File: src/rtl/uw_rot_detector.sv
// uw_rot_detector: QPSK unique-word correlator with 4-way rotation estimate and frame flywheel
// Ports: clk, rst_n (async active-low) | in_valid, i_in, q_in: sample stream |
//   best_rot, rot_valid: rotation estimate | lock, uw_hit, frame_start: framing | max_score: last window score
module uw_rot_detector #(
  parameter int UW_LEN = 16,
  parameter logic [2*UW_LEN-1:0] UW_PATTERN = (2*UW_LEN)'(32'hE41B_E41B),
  parameter int THRESH = 14,
  parameter int FRAME_LEN = 256,
  parameter int MISS_MAX = 3,
  parameter int SW = $clog2(UW_LEN+1)
) (
  input  logic          clk,
  input  logic          rst_n,
  input  logic          in_valid,
  input  logic [15:0]   i_in,
  input  logic [15:0]   q_in,
  output logic [1:0]    best_rot,
  output logic          rot_valid,
  output logic          lock,
  output logic          uw_hit,
  output logic          frame_start,
  output logic [SW-1:0] max_score
);
  localparam int CW = $clog2(FRAME_LEN);
  localparam int MW = $clog2(MISS_MAX+1);
  typedef enum logic {S_SEARCH, S_LOCKED} state_t;
  state_t r_state, w_state;
  logic [2*UW_LEN-1:0] r_win;
  logic [SW-1:0] r_fill;
  logic r_v0, r_v1;
  logic [3:0][SW-1:0] r_sc, w_sc;
  logic [SW-1:0] w_best, r_max, w_max;
  logic [1:0] w_rot, r_best_rot, w_best_rot;
  logic w_hit, w_chk, r_rot_valid, w_rot_valid, r_uw, w_uw, r_fs, w_fs;
  logic [CW-1:0] r_sym, w_sym;
  logic [MW-1:0] r_miss, w_miss;
  wire w_unused = &{1'b0, i_in[14:0], q_in[14:0]};
  function automatic logic [1:0] rot(input logic [1:0] d, input logic [1:0] r);
    return r == 2'd0 ? d : r == 2'd1 ? {d[0], ~d[1]} : r == 2'd2 ? ~d : {~d[0], d[1]};
  endfunction
  // New dibit enters at the top so the oldest symbol ends up at bits [1:0], aligned to pattern symbol 0.
  always_ff @(posedge clk or negedge rst_n)
    if (!rst_n) begin
      r_win  <= '0;
      r_fill <= '0;
      r_v0   <= 1'b0;
      r_v1   <= 1'b0;
      r_sc   <= '0;
    end else begin
      r_win  <= in_valid ? {i_in[15], q_in[15], r_win[2*UW_LEN-1:2]} : r_win;
      r_fill <= (in_valid && r_fill != SW'(UW_LEN)) ? r_fill + SW'(1) : r_fill;
      r_v0   <= in_valid && r_fill >= SW'(UW_LEN-1);
      r_v1   <= r_v0;
      r_sc   <= w_sc;
    end
  always_comb begin
    w_sc = '0;
    for (int r = 0; r < 4; r++)
      for (int k = 0; k < UW_LEN; k++)
        w_sc[r] = w_sc[r] + SW'(rot(r_win[2*k +: 2], 2'(r)) == UW_PATTERN[2*k +: 2]);
  end
  // Strict '>' keeps the lowest rotation on ties.
  always_comb begin
    w_best = r_sc[0];
    w_rot  = 2'd0;
    for (int r = 1; r < 4; r++)
      if (r_sc[r] > w_best) begin
        w_best = r_sc[r];
        w_rot  = 2'(r);
      end
  end
  assign w_hit = r_v1 && w_best >= SW'(THRESH);
  assign w_chk = r_sym == CW'(FRAME_LEN-1);
  always_comb begin
    w_state     = r_state;
    w_sym       = r_sym;
    w_miss      = r_miss;
    w_best_rot  = r_best_rot;
    w_rot_valid = r_rot_valid;
    w_uw        = 1'b0;
    w_fs        = 1'b0;
    w_max       = r_max;
    if (r_v1) begin
      w_max = w_best;
      if (r_state == S_SEARCH) begin
        if (w_hit) begin
          w_state     = S_LOCKED;
          w_best_rot  = w_rot;
          w_rot_valid = 1'b1;
          w_uw        = 1'b1;
          w_fs        = 1'b1;
          w_sym       = '0;
          w_miss      = '0;
        end
      end else begin
        w_sym = w_chk ? '0 : r_sym + CW'(1);
        if (w_chk) begin
          w_fs = 1'b1;
          if (w_hit) begin
            w_best_rot = w_rot;
            w_uw       = 1'b1;
            w_miss     = '0;
          end else if (r_miss == MW'(MISS_MAX-1)) begin
            w_state = S_SEARCH;
            w_sym   = '0;
            w_miss  = '0;
          end else
            w_miss = r_miss + MW'(1);
        end
      end
    end
  end
  always_ff @(posedge clk or negedge rst_n)
    if (!rst_n) begin
      r_state     <= S_SEARCH;
      r_sym       <= '0;
      r_miss      <= '0;
      r_best_rot  <= 2'd0;
      r_rot_valid <= 1'b0;
      r_uw        <= 1'b0;
      r_fs        <= 1'b0;
      r_max       <= '0;
    end else begin
      r_state     <= w_state;
      r_sym       <= w_sym;
      r_miss      <= w_miss;
      r_best_rot  <= w_best_rot;
      r_rot_valid <= w_rot_valid;
      r_uw        <= w_uw;
      r_fs        <= w_fs;
      r_max       <= w_max;
    end
  assign best_rot    = r_best_rot;
  assign rot_valid   = r_rot_valid;
  assign lock        = r_state == S_LOCKED;
  assign uw_hit      = r_uw;
  assign frame_start = r_fs;
  assign max_score   = r_max;
endmodule

File: config.mk
export PLATFORM = ihp-sg13g2
export DESIGN_NAME = uw_rot_detector
export DESIGN_NICKNAME = d
export VERILOG_FILES = /design/src/rtl/uw_rot_detector.sv
export SDC_FILE = /design/constraint.sdc
export NUM_CORES = 1
export LEC_CHECK = 0
export BUFFER_PORTS_ARGS = -buffer_cell sg13g2_buf_4
export CORE_ASPECT_RATIO = 0.7
export CORE_MARGIN = 22
export CORE_UTILIZATION = 38
export DETAILED_ROUTE_END_ITERATION = 16
export GPL_TIMING_DRIVEN = 0
export PLACE_DENSITY = 0.57
export SETUP_SLACK_MARGIN = 0.05
export SLEW_MARGIN = 10
export SYNTH_ARGS = -nofsm -noshare
export SYNTH_HDL_FRONTEND = slang
export SYNTH_SLANG_ARGS = --single-unit
File: constraint.sdc
create_clock -name clk -period 3.01 [get_ports clk]
set_clock_uncertainty 0.15 [all_clocks]
set_input_delay 0.602 -clock clk [delete_from_list [all_inputs] [get_ports clk]]
set_output_delay 0.602 -clock clk [all_outputs]
set_load 0.1 [all_outputs]
==> flow_summary.toml, run 1 <==
[worst_setup_path]
endpoint_kind = "flip-flop"
setup.worst_path.start_class = "flip-flop"
crit_path_max_fanout = 8
critPathKind = "flip-flop to flip-flop"
arrival_ns = 2.69
crit_required_ns = 3.03

[die]
dieWidth_um = 262.9
initial_core_util = 0.3859
dieArea_um2 = 51850
core_area_um2 = 33020
fp.dieH_um = 197.2
tapCellCount = 0
rows = 40
ios = 46

[cells_and_area]
final_area_um2 = 13870
layout-drive-gt1-share = 0.07400
finalNetCount = 1010
diodes = 0
finish.utilization = 0.4201
area_growth_pct = 8.841

[clocking]
tritoncts = "done"
cts.sinks = 80
cts_resized = 0
clockBufferDepth = 2
clock_latency_ns = 0.29
numCtsBuffers = 17
post-cts-setup-buffers = 0
hold_buffers = 0
htreeDepth = 4
clk_pin_slew_ns = 0.03
clock-root-buffer = "buf_8"

[synthesis]
synth_area_leader_cell = "dfrbpq_1"
synth_top_area_share = 0.3075
netlist-cell-type-count = 35
yosys-top-cells-area = "dfrbpq_1 31%, xnor2_1 7.6%, mux2_1 7.0%, nand2_1 4.6%, o21ai_1 4.3%"
ys_warn_count = 1
synth_nets = 953
ys_ff_latch = 80
syn_avg_cell_area_um2 = 13.88
synth_area_um2 = 12740
syn_inst = 918
ys_seq_area_frac = 0.3075

[drt]
wl_um = 25080
route.detailed.wl_per_inst_um = 25.78
ant_nets = 0
drcViolationCount = 0
vias = 6306
first_pass_iters = 4
drt_iter0_drc = 251
vias_per_cell = 6.481

[place]
dpl-instance-area_um2 = 13120
dp_hpwl_um = 19730
gp_congestion = 0.4742
io_buffers = 14

[global_routing]
first_global_vias = 6484
grt_max_degree = 17
antenna_found_initial = 0
grt_pass1_wl_um = 39560
grt_overflow_total = 0
gr-usage-all-layers = 0.06413

[outcome]
violations = "max-fanout violations"
status = "finished with violations"

[sta]
setup_viol = 0
drv_slew = 0
fin_crit_ns = 2.668
totalNegativeSetupSlack_ns = 0
rsz0062_at_grt = "no"
holdWs_ns = 0.04423
worstMarginPinSlew_ns = 0.3645
relSlewSlack = 0.8546
finalHoldViolations = 0
fmax_mhz = 374.8
drv_fanout = 1
period_share = 0.8863

[job]
drv_cap = 0

[hold_path]
hp-class = "flip-flop to flip-flop"
==> through the flow <==
stage | std cells | worst slack (ns)
finish | 973 | 0.3421
global route | 973 | 0.1478
CTS | 973 | 0.3843
detailed placement | 956 | 0.4002
global placement | 932 | 0.5464
floorplan | 918 | 0.8514
==> area by class of cell <==
class,instances,area (um^2)
clock buffer,17,749.3
buffer,72,669.5
inverter,34,185.1
fill,2073,19150
timing repair buffer,38,377.4
multi-input combinational,732,7971
sequential,80,3919
==> state kept, by name, indices dropped and copies added (netlist names) <==
signal	cells
r_win	32
frame_start	1
uw_hit	1
rot_valid	1
r_sym	8
max_score	5
r_v0	1
lock	1
r_sc	20
r_miss	2
r_fill	5
r_v1	1
best_rot	2
==> worst paths after layout <==
kind	startpoint	endpoint	slack (ns)	cells after the start
min in group asynchronous	rst_n	r_v1	0.57	2
min reg2reg	r_v0	r_v1	0.04	0
max	r_sc[6]	r_sym[2]	0.34	14
min	r_v0	r_v1	0.04	0
max reg2reg	r_sc[6]	r_sym[2]	0.34	14
max in group asynchronous	rst_n	r_win[29]	1.31	5
==> cells in the mapped netlist <==
cell,n
nor3_2,1
nand2_1,81
nand4_1,18
xnor2_1,67
or2_1,20
nor2_1,65
nand3b_1,10
buf_1,43
dfrbpq_1,80
mux2_1,49
inv_1,34
nor2b_1,33
o21ai_1,60
nand2b_1,35
nor4_2,3
and3_1,11
nor3_1,23
and4_1,13
a221oi_1,32
a21oi_2,2
nand2b_2,1
and2_1,25
nor4_1,9
buf_4,4
nor2b_2,4
a22oi_1,20
and2_2,1
buf_2,20
nand3_1,35
xor2_1,21
or4_1,3
or3_1,10
a21oi_1,43
buf_8,5
a21o_1,37
==> cell usage in the layout, fill, tap and decap left out, types with 6 or more instances in the layout <==
cell type,netlist,final
buf_1,43,67
inv_1,34,34
buf_8,5,6
dfrbpq_1,80,80
buf_16,0,16
and3_1,11,11
or3_1,10,10
nand2_1,81,81
and4_1,13,13
xor2_1,21,21
xnor2_1,67,67
a22oi_1,20,20
nand4_1,18,18
nor2_1,65,65
nand2b_1,35,35
or2_1,20,20
buf_4,4,18
nor3_1,23,23
nor4_1,9,9
a221oi_1,32,32
o21ai_1,60,60
nor2b_1,33,33
a21oi_1,43,43
a21o_1,37,37
buf_2,20,20
nand3b_1,10,10
and2_1,25,25
nand3_1,35,35
mux2_1,49,49
==> kinds of logic after synthesis <==
kind of cell / synth area share
xor+xnor: 0.1002
mux: 0.06976
buf+inv: 0.06706
flops: 0.3075
simple gates: 0.2895
compound gates: 0.1660
==> layer usage <==
metal	share of wire	track usage	wire length, um	up-vias
Metal5	0	0	0	-
Metal4	0.014	0	342	0
Metal3	0.52	0.1215	12980	81
Metal2	0.47	0.1359	11760	2864
Metal1	-	-	-	3361
==> worst max-delay path, cell delays in order (launching register included) <==
cell and delay (ns):
dfrbpq_1 0.18, buf_8 0.08, nand2b_2 0.10, a221oi_1 0.32
a221oi_1 0.26, o21ai_1 0.20, nand3_1 0.16, a221oi_1 0.19
buf_4 0.15, o21ai_1 0.08, nand4_1 0.09, and4_1 0.17
buf_8 0.08, buf_1 0.17, a21o_1 0.15
Power of run 1 is left out: the tool's default activity adds up to more than one toggle a clock period on the data nets, which glitch-free logic cannot reach.
==> inputs of run 2 (changes only) <==
--- a/config.mk
+++ b/config.mk
@@ -12,6 +12,7 @@
 export DETAILED_ROUTE_END_ITERATION = 16
 export GPL_TIMING_DRIVEN = 0
 export PLACE_DENSITY = 0.57
+export RECOVER_POWER = 50
 export SETUP_SLACK_MARGIN = 0.05
 export SLEW_MARGIN = 10
 export SYNTH_ARGS = -nofsm -noshare
==> run 2 against run 1 <==
  * The run still ends with max-fanout violations unresolved
  * Register-to-register slack about the same
  * Global-route usage stayed put
  * Core utilization down 0.18 points
  * Non-clock buffer count unchanged
  * Routed wire length is essentially flat
  * Critical endpoint unchanged
==> flow_summary.toml, run 2 (same netlist as run 1, synthesis figures left out) <==
[outcome]
status = "finished with violations"
violations = "max-fanout violations"

[global_routing]
use_metal4 = 0
grt_overflow_total = 0
first_global_vias = 6484
antenna_found_initial = 0
grt.busiest_layer = "Metal2"
grt_pass1_wl_um = 39560
gr-usage-metal3 = 0.1215
gr-usage-all-layers = 0.06413
grt_max_degree = 17
gr-usage-metal2 = 0.1359

[sta]
worstMarginPinSlew_ns = 0.4273
finalHoldViolations = 0
fmax_mhz = 373.9
relSlewSlack = 0.8296
setup_viol = 0
rsz0062_at_grt = "no"
period_share = 0.8885
holdWs_ns = 0.04402
drv_fanout = 1
fin_crit_ns = 2.674
drv_slew = 0
totalNegativeSetupSlack_ns = 0

[drt]
vias = 6325
route.metal4.wl_um = 379
drcViolationCount = 0
ant_nets = 0
wl_um = 25100
vias_per_cell = 6.501
first_pass_iters = 5
route.detailed.wl_per_inst_um = 25.80
route.metal3.wl_um = 12980
drt_iter0_drc = 267
wl_metal2_um = 11740

[worst_setup_path]
critPathKind = "flip-flop to flip-flop"
arrival_ns = 2.70
setup.worst_path.start_class = "flip-flop"
reg2reg_depth = 14
cp-endpoint = "r_sym[2]"
crit_path_max_fanout = 8
endpoint_kind = "flip-flop"
critPathLaunch = "r_sc[6]"
crit_required_ns = 3.04
reg2reg_to = "r_sym[2]"
ff2ff_setup_slack_ns = 0.34
r2r_start = "r_sc[6]"

[cells_and_area]
layout_common_cells = "81 x nand2_1, 80 x dfrbpq_1, 76 x buf_1"
area_growth_pct = 8.371
largest_register_ffs = 32
reg_top3 = "r_win x32, r_sc x20, r_sym x8"
layout_commonest_cell = "nand2_1"
diodes = 0
finalNetCount = 1010
top_register = "r_win"
layout-drive-gt1-share = 0.06372

[clocking]
tritoncts = "done"
cts.sinks = 80
cts_resized = 0
post-cts-setup-buffers = 0
htreeDepth = 4
clk_pin_slew_ns = 0.03
numCtsBuffers = 17
clock-root-buffer = "buf_8"
clock_latency_ns = 0.30
hold_buffers = 0
clockBufferDepth = 2

[die]
dieWidth_um = 262.9
core_area_um2 = 33020
fp.dieH_um = 197.2
dieArea_um2 = 51850
tapCellCount = 0
initial_core_util = 0.3859
rows = 40
ios = 46

[job]
drv_cap = 0

[place]
dp_hpwl_um = 19730
io_buffers = 14
gp_congestion = 0.4742

[hold_path]
min_from = "r_v0"
hp-class = "flip-flop to flip-flop"
run 2: stage by stage:
step                      area (um^2)  setup WS, ns    util  instances
after floorplan                 12740        0.8514       -        918
after global placement          12950        0.5464  0.3921        932
after detailed placement        13120        0.4002  0.3974        956
after CTS                       13870        0.3843  0.4201        973
after global routing            13810        0.1401  0.4182        973
final                           13810        0.3356  0.4182        973
run 2: layout make-up:
class                   instances  area, um^2
plain buffers                  72       667.7
multi-input cells             732        7971
fillers                      2078       19210
repair buffers                 38       319.3
clock buffers                  17       749.3
flip-flops and latches         80        3919
inverters                      34       185.1
run 2: worst max-delay path, stage by stage (launching register included):
cell and delay, ns:
dfrbpq_1 0.18, buf_8 0.08, nand2b_2 0.10, a221oi_1 0.32
a221oi_1 0.28, o21ai_1 0.19, nand3_1 0.16, a221oi_1 0.19
buf_4 0.15, o21ai_1 0.07, nand4_1 0.09, and4_1 0.17
buf_8 0.08, buf_1 0.17, a21o_1 0.15
run 2: per-layer routing:
| layer | vias to the layer above | share of wire |
|---|---|---|
| Metal5 | - | 0 |
| Metal4 | 0 | 0.015 |
| Metal1 | 3360 | - |
| Metal2 | 2867 | 0.47 |
| Metal3 | 98 | 0.52 |
run 2: worst min-delay path by stage:
stage	endpoint	slack, ns	cells past startpoint
after floorplan	r_v1	0.03	0
after CTS	r_v1	0.05	0
after global routing	r_v1	0.05	0
after global placement	r_v1	0.03	0
final	r_v1	0.04	0
after detailed placement	r_v1	0.03	0
Power of run 2 is left out for the same reason.
==> inputs of run 3 (changes only) <==
--- a/config.mk
+++ b/config.mk
@@ -5,15 +5,14 @@
 export SDC_FILE = /design/constraint.sdc
 export NUM_CORES = 1
 export LEC_CHECK = 0
-export BUFFER_PORTS_ARGS = -buffer_cell sg13g2_buf_4
 export CORE_ASPECT_RATIO = 0.7
 export CORE_MARGIN = 22
 export CORE_UTILIZATION = 38
 export DETAILED_ROUTE_END_ITERATION = 16
+export DONT_BUFFER_PORTS = 1
 export GPL_TIMING_DRIVEN = 0
-export PLACE_DENSITY = 0.57
+export PLACE_DENSITY = 0.56
 export RECOVER_POWER = 50
-export SETUP_SLACK_MARGIN = 0.05
 export SLEW_MARGIN = 10
 export SYNTH_ARGS = -nofsm -noshare
 export SYNTH_HDL_FRONTEND = slang
==> constraint.sdc (replaced) <==
create_clock -name clk -period 2.79 [get_ports clk]
set_clock_uncertainty 0.15 [all_clocks]
set_input_delay 0.558 -clock clk [delete_from_list [all_inputs] [get_ports clk]]
set_output_delay 0.558 -clock clk [all_outputs]
set_load 0.1 [all_outputs]
==> run 3 against run 2 <==
  * The run still ends with max-fanout violations unresolved
  * Die area did not move
  * Clock-buffer cell count unchanged
  * Sequential share of layout area grew 0.46 points
  * Global-route usage shrank 0.11 points
  * Register-to-register slack got worse by 0.10 ns
  * Design area fell by 1.6%
  * Sequential cell count stayed put
  * First-iteration DRC count grew 4.5%
  * Routed wire length decreased by 2.3%
  * Final cell count shrank 2.6%
  * Maximum frequency is 4.6% higher
  * Critical endpoint is now r_sym[0]
==> flow_summary.toml, run 3 (same netlist as run 1, synthesis figures left out) <==
[outcome]
status = "finished with violations"
violations = "max-fanout violations"

[sta]
worstMarginPinSlew_ns = 0.4483
drv_fanout = 1
period_share = 0.9162
totalNegativeSetupSlack_ns = 0
fmax_mhz = 391.2
finalHoldViolations = 0
relSlewSlack = 0.8212
fin_crit_ns = 2.556
setup_viol = 0
holdWs_ns = 0.03906
drv_slew = 0
rsz0062_at_grt = "no"

[clocking]
cts.sinks = 80
tritoncts = "done"
htreeDepth = 4
clock_latency_ns = 0.29
numCtsBuffers = 17
clk_pin_slew_ns = 0.03
clock-root-buffer = "buf_8"
hold_buffers = 0
clockBufferDepth = 2

[drt]
vias_per_cell = 6.579
vias = 6237
drt_iter0_drc = 279
wl_um = 24510
route.detailed.wl_per_inst_um = 25.86
ant_nets = 0
drcViolationCount = 0
first_pass_iters = 4

[cells_and_area]
final_area_um2 = 13590
layout-drive-gt1-share = 0.06224
area_growth_pct = 6.635
multi_input_comb_area_um2 = 7971
largest_register_ffs = 32
finalNetCount = 985
reg_top3 = "r_win x32, r_sc x20, r_sym x8"
n_fill_cell = 2061
diodes = 0
seq_area_um2 = 3919
top_register = "r_win"
layout_commonest_cell = "nand2_1"
layout_common_cells = "81 x nand2_1, 80 x dfrbpq_1, 67 x xnor2_1"

[global_routing]
grt_pass1_wl_um = 38720
grt_overflow_total = 0
grt_max_degree = 81
gr-usage-all-layers = 0.06299
antenna_found_initial = 0
first_global_vias = 6351

[place]
dpl-instance-area_um2 = 12820
io_buffers = 0
gp_congestion = 0.4750
dp_hpwl_um = 19010

[worst_setup_path]
crit_required_ns = 2.82
ff2ff_setup_slack_ns = 0.23
critPathKind = "flip-flop to flip-flop"
arrival_ns = 2.58
reg2reg_depth = 15
reg2reg_to = "r_sym[0]"
r2r_start = "r_sc[9]"
setup.worst_path.start_class = "flip-flop"
endpoint_kind = "flip-flop"
crit_path_max_fanout = 8
critPathLaunch = "r_sc[9]"

[hold_path]
whs_endpoint = "r_v1"
hp-class = "flip-flop to flip-flop"
min_from = "r_v0"
min_path_cells = 0

[die]
fp.dieH_um = 197.2
tapCellCount = 0
dieArea_um2 = 51850
rows = 40
ios = 46
core_area_um2 = 33020
initial_core_util = 0.3859
dieWidth_um = 262.9

[job]
drv_cap = 0
==> run 3: cell types whose count changed in the layout (fill, tap and decap cells not counted) <==
cell	before	now
dlygate4sd2_1	1	0
buf_1	76	55
buf_2	19	21
buf_4	9	4
==> run 3: worst max-delay path by stage <==
stage | slack, ns | cells after the start | to
after detailed placement | 0.18 | 16 | r_sym[0]
after floorplan | 0.63 | 11 | r_sc[18]
after global placement | 0.36 | 10 | r_sc[13]
after CTS | 0.15 | 16 | r_sym[7]
final | 0.23 | 15 | r_sym[0]
after global routing | 0.02 | 16 | r_sym[0]
==> run 3: layout make-up <==
type                    count  share of cell area
multi-input cells         732              0.5865
flip-flops and latches     80              0.2884
clock buffers              17             0.05514
plain buffers              72             0.04927
inverters                  34             0.01362
repair buffers             13            0.007076
==> run 3: stage by stage <==
step,instances,utilization,setup slack [ns]
after CTS,945,0.4108,0.1457
after floorplan,918,-,0.6314
after global placement,918,0.3859,0.3563
after global routing,948,0.4115,0.02386
final,948,0.4115,0.2338
after detailed placement,928,0.3881,0.1820
==> run 3: what timing repair did <==
action,in CTS,in global routing
resized for setup,0,1
setup buffers,0,3
setup endpoints to repair,0,7
==> run 3: routing by layer <==
metal | up-vias | wire, um | global-route usage
Metal1 | 3312 | - | -
Metal2 | 2845 | 11080 | 0.1281
Metal3 | 78 | 13100 | 0.1234
Metal4 | 2 | 336 | 0.0002524
Metal5 | - | 1 | 0
==> run 3: critical path: stages (launching register included) <==
cell      delay (ns)
dfrbpq_1        0.19
buf_2           0.09
buf_1           0.16
inv_1           0.12
a221oi_1        0.19
o21ai_1         0.07
buf_1           0.16
a21oi_2         0.17
and3_1          0.18
a221oi_1        0.11
o21ai_1         0.18
nand4_1         0.22
and4_1          0.14
buf_8           0.08
buf_2           0.11
a21o_1          0.13
Power of run 3 is left out for the same reason.
